<file path="config.mk">
export PLATFORM = asap7
export DESIGN_NAME = hdlc_frame_ctrl
export DESIGN_NICKNAME = d
export VERILOG_FILES = /design/src/rtl/hdlc_frame_ctrl.sv
export SDC_FILE = /design/constraint.sdc
export NUM_CORES = 1
export LEC_CHECK = 0
export ABC_AREA = 1
export BUFFER_PORTS_ARGS = -buffer_cell BUFx2_ASAP7_75t_R
export CAP_MARGIN = 15
export CORE_ASPECT_RATIO = 1.25
export CORE_MARGIN = 0.75
export CORE_UTILIZATION = 30
export CORNER = TC
export DETAILED_ROUTE_END_ITERATION = 10
export PLACE_DENSITY = 0.49
export SYNTH_ARGS = -nofsm -noshare
export SYNTH_HDL_FRONTEND = slang
export SYNTH_SLANG_ARGS = --single-unit
</file>
<file path="constraint.sdc">
# times in ps, capacitances in fF
create_clock -name clk -period 540 [get_ports clk]
set_clock_uncertainty 20 [all_clocks]
set_input_delay 27 -clock clk [delete_from_list [all_inputs] [get_ports clk]]
set_output_delay 27 -clock clk [all_outputs]
set_load 1 [all_outputs]
</file>
<file path="src/rtl/hdlc_frame_ctrl.sv">
`default_nettype none
// ============================================================================
// Module      : hdlc_frame_ctrl
// Description : HDLC frame controller. It enforces frame length limits,
//               flags aborted frames, and re-times bytes so that the last
//               payload byte carries the end marker.
//               Optional macro: HDLC_FCS_CHECK_EN enables the CRC-16/X.25
//               residue check.
// Revision    : 1.0 - initial release
// ============================================================================
module hdlc_frame_ctrl #(
    parameter int MIN_LEN = 4,
    parameter int MAX_LEN = 1500,
    parameter int CNT_W   = 16
) (
    input  logic             clk,
    input  logic             rst_n,
    input  logic             in_valid,
    input  logic             sop_in,
    input  logic             eop_in,
    input  logic [7:0]       data_in,
    output logic             out_valid,
    output logic             out_sop,
    output logic             out_eop,
    output logic             out_err,
    output logic [7:0]       out_data,
    output logic             busy,
    output logic [CNT_W-1:0] ok_cnt,
    output logic [CNT_W-1:0] err_cnt
);

    localparam logic [CNT_W-1:0] c_MIN_LEN = CNT_W'(MIN_LEN);
    localparam logic [CNT_W-1:0] c_MAX_LEN = CNT_W'(MAX_LEN);
    localparam logic [CNT_W-1:0] c_LEN_SAT = CNT_W'(MAX_LEN + 1);
    localparam logic [CNT_W-1:0] c_LEN_ONE = CNT_W'(1);
    localparam logic [7:0]       c_FLAG    = 8'h7E;

    typedef enum logic [1:0] {
        S_IDLE = 2'd0,
        S_RECV = 2'd1,
        S_DROP = 2'd2
    } state_t;

    state_t           r_state;
    state_t           w_state_nxt;
    logic [7:0]       r_hold_data;
    logic             r_hold_sop;
    logic [CNT_W-1:0] r_len;
    logic [CNT_W-1:0] w_len_nxt;
    logic             r_out_valid, r_out_sop, r_out_eop, r_out_err;
    logic [7:0]       r_out_data;
    logic [CNT_W-1:0] r_ok_cnt, r_err_cnt;
    logic             w_emit, w_eop, w_err, w_load, w_new;
    logic             w_fcs_bad;
    logic             w_restart;

`ifdef HDLC_FCS_CHECK_EN
    logic [15:0] r_crc;

    // Reflected CRC-16/X.25 (poly 0x8408), LSB first; good residue 0xF0B8
    function automatic logic [15:0] f_crc_byte(input logic [15:0] crc, input logic [7:0] d);
        logic [15:0] c;
        c = crc ^ {8'h00, d};
        for (int i = 0; i < 8; i++) begin
            c = c[0] ? ((c >> 1) ^ 16'h8408) : (c >> 1);
        end
        return c;
    endfunction

    assign w_fcs_bad = (r_crc != 16'hF0B8);

    always_ff @(posedge clk or negedge rst_n) begin
        if (!rst_n) begin
            r_crc <= 16'hFFFF;
        end else if (w_load) begin
            r_crc <= f_crc_byte(w_new ? 16'hFFFF : r_crc, data_in);
        end
    end
`else
    assign w_fcs_bad = 1'b0;
`endif

    // A combined sop+eop only opens a new frame when its byte is not the flag itself
    assign w_restart = sop_in && (data_in != c_FLAG);

    always_comb begin
        w_state_nxt = r_state;
        w_len_nxt   = r_len;
        w_emit      = 1'b0;
        w_eop       = 1'b0;
        w_err       = 1'b0;
        w_load      = 1'b0;
        w_new       = 1'b0;
        if (in_valid) begin
            case (r_state)
                S_IDLE: begin
                    if (sop_in && (!eop_in || w_restart)) begin
                        w_load = 1'b1;
                        w_new  = 1'b1;
                    end
                end
                S_RECV: begin
                    if (eop_in) begin
                        w_emit = 1'b1;
                        w_eop  = 1'b1;
                        w_err  = (r_len < c_MIN_LEN) || w_fcs_bad;
                        if (w_restart) begin
                            w_load = 1'b1;
                            w_new  = 1'b1;
                        end else begin
                            w_state_nxt = S_IDLE;
                        end
                    end else if (sop_in) begin
                        w_emit = 1'b1;
                        w_eop  = 1'b1;
                        w_err  = 1'b1;
                        w_load = 1'b1;
                        w_new  = 1'b1;
                    end else if (r_len >= c_MAX_LEN) begin
                        w_emit      = 1'b1;
                        w_eop       = 1'b1;
                        w_err       = 1'b1;
                        w_len_nxt   = c_LEN_SAT;
                        w_state_nxt = S_DROP;
                    end else begin
                        w_emit    = 1'b1;
                        w_load    = 1'b1;
                        w_len_nxt = r_len + c_LEN_ONE;
                    end
                end
                S_DROP: begin
                    if (eop_in) begin
                        if (w_restart) begin
                            w_load = 1'b1;
                            w_new  = 1'b1;
                        end else begin
                            w_state_nxt = S_IDLE;
                        end
                    end else if (sop_in) begin
                        w_load = 1'b1;
                        w_new  = 1'b1;
                    end
                end
                default: w_state_nxt = S_IDLE;
            endcase
            if (w_new) begin
                w_len_nxt   = c_LEN_ONE;
                w_state_nxt = S_RECV;
            end
        end
    end

    always_ff @(posedge clk or negedge rst_n) begin
        if (!rst_n) begin
            r_state     <= S_IDLE;
            r_len       <= '0;
            r_hold_data <= 8'h00;
            r_hold_sop  <= 1'b0;
            r_out_valid <= 1'b0;
            r_out_sop   <= 1'b0;
            r_out_eop   <= 1'b0;
            r_out_err   <= 1'b0;
            r_out_data  <= 8'h00;
            r_ok_cnt    <= '0;
            r_err_cnt   <= '0;
        end else begin
            r_state     <= w_state_nxt;
            r_len       <= w_len_nxt;
            r_out_valid <= w_emit;
            r_out_sop   <= w_emit && r_hold_sop;
            r_out_eop   <= w_eop;
            r_out_err   <= w_err;
            r_out_data  <= w_emit ? r_hold_data : 8'h00;
            if (w_load) begin
                r_hold_data <= data_in;
                r_hold_sop  <= w_new;
            end
            if (w_eop) begin
                if (w_err) r_err_cnt <= r_err_cnt + c_LEN_ONE;
                else       r_ok_cnt  <= r_ok_cnt + c_LEN_ONE;
            end
        end
    end

    assign out_valid = r_out_valid;
    assign out_sop   = r_out_sop;
    assign out_eop   = r_out_eop;
    assign out_err   = r_out_err;
    assign out_data  = r_out_data;
    assign busy      = (r_state != S_IDLE);
    assign ok_cnt    = r_ok_cnt;
    assign err_cnt   = r_err_cnt;

endmodule
`default_nettype wire
</file>
==> run metrics, run 1 <==
Worst Tran Pin Value=133.3 ps; Post-Syn Area=56.45 sq um; ANT cells=0; post-synthesis adder-cell area fraction=0%; PwrDens=5066 nW/um^2; CTS H-tree depth=3; flops & latches, synth=66; largest net degree at the start of global routing=39; main flop type after synthesis=DFFASRHQNx1; fmax=2436 MHz; reg2reg path depth=8; die area=231.8 sq um; First DRT Iteration DRCs=67; crit end category=register; XOR/XNOR Fraction of Synth Area=5.114%; final wirelength=1003 um; CP startpoint kind=register; DP Wirelength=733.6 um; Power Total=351.8 uW; asr flop ratio synth=100.0%; Seq/Total Area, Yosys=44.32%; die width=13.77 um; endpoints failing setup=0; Synth cell types=28; crit path DAT=437 ps; WL M3=519 um; GRT Resource Usage Total=5.648%; Tightest Hold Check Type=input pin to register; worst reg2reg startpoint=r_len[6]; P_leak=49.17 nW; Final Cycle Share=76.02%; Post-Synthesis Cells=408; Starting Density=30.46%; required time worst endpoint=566 ps; synthesis-to-finish area growth=23.01%; Hold Path Depth=3; clock sink count=66; number of placed I/O pins=58; combinational family with the most area after synthesis=simple AND/OR/NAND/NOR gates; crit path kind=register to register; Post-DRT Antenna Nets=0; worst hold slack=2.342 ps; DRT M2 WL=394 um; Remaining Overflow, GRT=0; vias in the first global route=3674; Fin. Hold Viols=0; Max-slew headroom=58.33%; peak supply drop=1261 uV; RR Endpoint=ok_cnt[14]; port buffer count=57; DP Worst Slack=129.0 ps; crit path max fanout=19; # hold bufs at CTS=29; routability-driven placement congestion ratio=0.5159; nets@finish=576; status=completed; WHS Endpoint=out_valid; Mean Syn Cell Area=0.1384 sq um; clock tree root driver cell=BUFx4; Compound-Gate Fraction of Synth Area=13.89%; die height=16.84 um; WL per Instance=1.475 um; simple-gate share of the synthesized area=27.89%; Period minus WS final=410.5 ps; share of cells above drive strength 1=30.28%; first-pass GRT wire length=1680 um; wire length on M4=54 um; site row count=56; setup bufs post-CTS=0; Core Area=185.3 sq um; flop-to-flop setup slack=129 ps; drt first pass iters=2; TritonCTS clock tree=done; Max Cap Viol=0; RSZ-0062 raised after global routing=no; Clk pin slew, worst setup/hold paths=24 ps; Final Worst Setup Slack=129.5 ps; hold path startpoint=in_valid; Num CTS Buffers=9; latest clock arrival within the worst-skew pair=64 ps; Max Slew Vio Count=0; Post-route DRC=0; Via density=5.443; Synth warnings=1; Post-CTS Resized=0; TNS Setup=0 ps; via count=3701; Clock Tree Buf Depth=2
## metal layers
layer | share of wire (%) | vias up | global-route usage (%)
M6 | 0 | 0 | 0
M4 | 5.4 | 44 | 1.801
M2 | 39 | 2056 | 11.68
M7 | 0 | - | 0
M5 | 3.5 | 0 | 2.237
M3 | 52 | 116 | 11.86
M1 | - | 1485 | -
## flip-flops by register name, summed over array words and instances, names as in the netlist
| register | count |
|---|---|
| r_hold_sop | 1 |
| out_data | 8 |
| r_hold_data | 8 |
| out_eop | 1 |
| out_err | 1 |
| out_sop | 1 |
| r_state | 2 |
| ok_cnt | 16 |
| err_cnt | 16 |
| out_valid | 1 |
| r_len | 11 |
## logic make-up after synthesis
kind of cell	count (synthesis)
AND/OR/NAND/NOR	165
AO/OA/AOI/OAI	70
buffers and inverters	88
other	1
XOR/XNOR	18
flip-flops	66
## final cells by class
type | instances | area, sq um
fillers | 985 | 115.9
repair buffers | 87 | 6.357
clock inverters | 5 | 0.4374
well taps | 112 | 3.266
multi-input cells | 253 | 26.48
inverters | 80 | 3.703
clock buffers | 11 | 1.298
tie cells | 66 | 2.887
flip-flops and latches | 66 | 25.02
## synthesized netlist by cell type, drive strengths merged, types with 5 or more instances
master / instances / area (sq um)
XOR2: 16 / 2.566
AND3: 5 / 0.4374
NAND2: 47 / 4.112
AOI21: 23 / 2.683
OR3: 8 / 0.6998
INV: 80 / 3.703
NAND3: 10 / 1.604
AND2: 32 / 2.799
NOR2: 59 / 5.570
BUF: 8 / 1.210
DFFASRHQN: 66 / 25.02
OAI21: 28 / 3.266
AO21: 13 / 1.137
## per-stage QoR
| stage | std cells | util (%) | instance area [sq um] |
|---|---|---|---|
| 6_report | 680 | 37.47 | 69.44 |
| 5_1_grt | 680 | 37.47 | 69.44 |
| 4_1_cts | 680 | 37.47 | 69.44 |
| 3_5_place_dp | 635 | 35.39 | 65.60 |
| 3_3_place_gp | 635 | 35.39 | 65.60 |
| 2_1_floorplan | 473 | - | 59.30 |
## worst max-delay path by stage
stage | start | depth (start not counted) | endpoint | slack [ps]
finish | r_len[6] | 8 | ok_cnt[14] | 129
detailed placement | r_len[6] | 8 | ok_cnt[14] | 129
global route | r_len[6] | 8 | ok_cnt[14] | 107
global placement | r_len[6] | 8 | ok_cnt[14] | 138
CTS | r_len[6] | 8 | ok_cnt[14] | 128
floorplan | r_len[6] | 9 | err_cnt[10] | 194
## power breakdown
group	internal [mW]	switching, mW	leakage, nW
combinational	0.0473	0.0572	37.0
sequential	0.123	0.0171	10.0
clock	0.0483	0.0586	2.13
## critical path, cell delays in order, from the launching register on
cell         delay, ps
DFFASRHQNx1         83
NOR2x2              26
NAND3x1             23
OAI21x1             32
OAI21x1             51
NOR2x2              61
INVx2               55
NOR2x1              22
NOR2x1              14
## placed cells by master, fill, tap and decap left out, drive strengths merged
cell	Yosys	final
NOR3	2	2
AO22	2	2
OAI22	2	2
OA21	2	2
INV	80	85
NAND3	10	10
NAND2	47	47
OR3	8	8
AOI21	23	23
AND4	2	2
AND3	5	5
DFFASRHQN	66	66
TIEHI	1	66
NOR2	59	59
OAI21	28	28
XNOR2	2	2
BUF	8	98
AND2	32	32
AO21	13	13
XOR2	16	16
Power figures use the tool's default switching activity.
==> run 2, diff against run 1 <==
--- a/config.mk
+++ b/config.mk
@@ -13,7 +13,7 @@
 export CORE_UTILIZATION = 30
 export CORNER = TC
 export DETAILED_ROUTE_END_ITERATION = 10
-export PLACE_DENSITY = 0.49
+export PLACE_DENSITY = 0.51
 export SYNTH_ARGS = -nofsm -noshare
 export SYNTH_HDL_FRONTEND = slang
 export SYNTH_SLANG_ARGS = --single-unit
==> constraint.sdc (replaced) <==
# times in ps, capacitances in fF
create_clock -name clk -period 350 [get_ports clk]
set_clock_uncertainty 20 [all_clocks]
set_input_delay 17.5 -clock clk [delete_from_list [all_inputs] [get_ports clk]]
set_output_delay 17.5 -clock clk [all_outputs]
set_load 1 [all_outputs]
==> run 2 against run 1 <==
The flow now finishes with violations (hold timing). First-iteration DRC count up 27%. Wire length decreased by 1.9%. Die area did not move. Non-clock buffer count grew 22. Total power up 55%.
==> run metrics, run 2 (synthesis gave the netlist of run 1 again) <==
first-pass GRT wire length=1716 um (+2.1%); RSZ-0062 raised after global routing=no; fill count=960 (-2.5%); nets@finish=598 (+3.8%); Flop pwr share=39.5% (-0.4 points); crit path DAT=361 ps (-76 ps); WL per Instance=1.406 um (-4.7%); Final Worst Setup Slack=15.14 ps (-114.3 ps); crit end category=register; most frequent cells in the layout=92 x BUFx2, 70 x INVx1, 66 x DFFASRHQNx1, 66 x TIEHIx1, 52 x NOR2x1; Fin. Hold Viols=6 (+6); First DRT Iteration DRCs=85 (+27%); die height=16.84 um (unchanged); CP startpoint kind=register; TritonCTS clock tree=done; routability-driven placement congestion ratio=0.5229 (+1.4%); latest clock arrival within the worst-skew pair=62 ps (-2 ps); Num CTS Buffers=9 (unchanged); Max Slew Vio Count=0 (unchanged); clock sink count=66 (unchanged); Clock Tree Buf Depth=2 (unchanged); CTS H-tree depth=3 (unchanged); Psw=194.8 uW (+46%); Clock power frac=28.6% (-1.8 points); Starting Density=30.46% (unchanged); Internal=349.2 uW (+60%); drt first pass iters=4 (+2); GRT Resource Usage Total=5.717% (+0.069 points); worst hold slack=-9.712 ps (-12.05 ps); Final Instance Area=71.41 sq um (+2.8%); site row count=56 (unchanged); die width=13.77 um (unchanged); final wirelength=984 um (-1.9%); Core Area=185.3 sq um (unchanged); Post-DRT Antenna Nets=0 (unchanged); Max Cap Viol=0 (unchanged); share of cells above drive strength 1=32.65% (+2.4 points); port buffer count=57 (unchanged); failing checks=hold timing; power share of the combinational group=31.9% (+2.2 points); number of placed I/O pins=58 (unchanged); commonest non-fill, non-tap cell in the layout=BUFx2; crit path max fanout=12 (-7); clock tree root driver cell=BUFx4; switching share of power=35.81% (-2.0 points); synthesis-to-finish area growth=26.50%; Clk pin slew, worst setup/hold paths=23 ps (about the same); ANT cells=0 (unchanged); required time worst endpoint=376 ps (-190 ps); Post-route DRC=0 (unchanged); Via density=5.383 (-1.1%); P_leak=52.64 nW (+7.1%); via count=3768 (+1.8%); PwrDens=7619 nW/um^2 (+50%); vias in the first global route=3864 (+5.2%); Worst Tran Pin Value=172.0 ps (+38.62 ps); crit path kind=register to register; Multi-input gate area=26.48 sq um (unchanged); largest net degree at the start of global routing=67 (+72%); Max-slew headroom=46.26% (-12 points); fmax=2986 MHz (+23%); endpoints failing setup=0 (unchanged); die area=231.8 sq um (unchanged); Remaining Overflow, GRT=0 (unchanged); DP Wirelength=723.6 um (-1.4%); TNS Setup=0 ps (unchanged); status=finished with violations; Tightest Hold Check Type=input pin to async pin; DP Worst Slack=4.905 ps (-124.1 ps); peak supply drop=1787 uV (+42%); Period minus WS final=334.9 ps (-75.65 ps); storage element area=25.02 sq um (unchanged); Post-DP Area=66.65 sq um (+1.6%); Final Cycle Share=95.67% (+20 points)
## run 2: critical path, stage by stage (launching register included)
cell	delay, ps
DFFASRHQNx1	82
NOR2x2	26
NAND3x1	23
OAI21x1	15
OAI21x1	40
NOR2x2	40
BUFx6f	34
AND2x2	24
NOR2x1	11
## run 2: what timing repair did
item | CTS | global route
endpoints found under the hold margin | 87 | 0
hold buffers | 36 | 0
setup buffers | 0 | 5
setup endpoints to repair | 0 | 14
## run 2: worst paths after layout
kind | start | end | slack, ps | cells after the start
max in group asynchronous | rst_n | err_cnt[5] | 255 | 5
hold / removal | rst_n | ok_cnt[10] | -10 | 5
hold reg to reg | r_hold_sop | out_sop | 40 | 1
min in group clk | in_valid | out_sop | 6 | 5
setup / recovery | r_len[6] | ok_cnt[2] | 15 | 8
setup reg to reg | r_len[6] | ok_cnt[2] | 15 | 8
## run 2: through the flow
stage / instances / total power [mW] / util [%]
CTS: 695 / 0.5478 / 38.29
floorplan: 473 / 0.3405 / -
global route: 700 / 0.5706 / 38.53
detailed placement: 645 / 0.3844 / 35.96
global placement: 645 / 0.3834 / 35.96
finish: 700 / 0.5441 / 38.53
## run 2: power by group through the flow
stage                     Combinational, mW  Clock (mW)  Sequential (mW)
final                                 0.174       0.156            0.215
after global routing                  0.186       0.167            0.217
after CTS                             0.173       0.159            0.215
after detailed placement              0.164           0            0.220
after global placement                0.164           0            0.220
after floorplan                       0.122           0            0.218
## run 2: final cells by class
| cell class | instances | area share, % |
|---|---|---|
| Clock inverter | 2 | 0.2042 |
| Inverter | 80 | 5.206 |
| Multi-Input combinational cell | 253 | 37.08 |
| Timing Repair Buffer | 109 | 11.84 |
| Tap cell | 112 | 4.573 |
| Sequential cell | 66 | 35.03 |
| Tie cell | 66 | 4.042 |
| Clock buffer | 12 | 2.021 |
## run 2: routing by layer
metal	track usage (%)	vias to the layer above	routed length (um)
M7	0	-	0
M6	0	0	0
M5	2.488	0	35
M4	1.682	42	60
M3	11.94	138	509
M2	11.85	2061	379
M1	-	1527	-
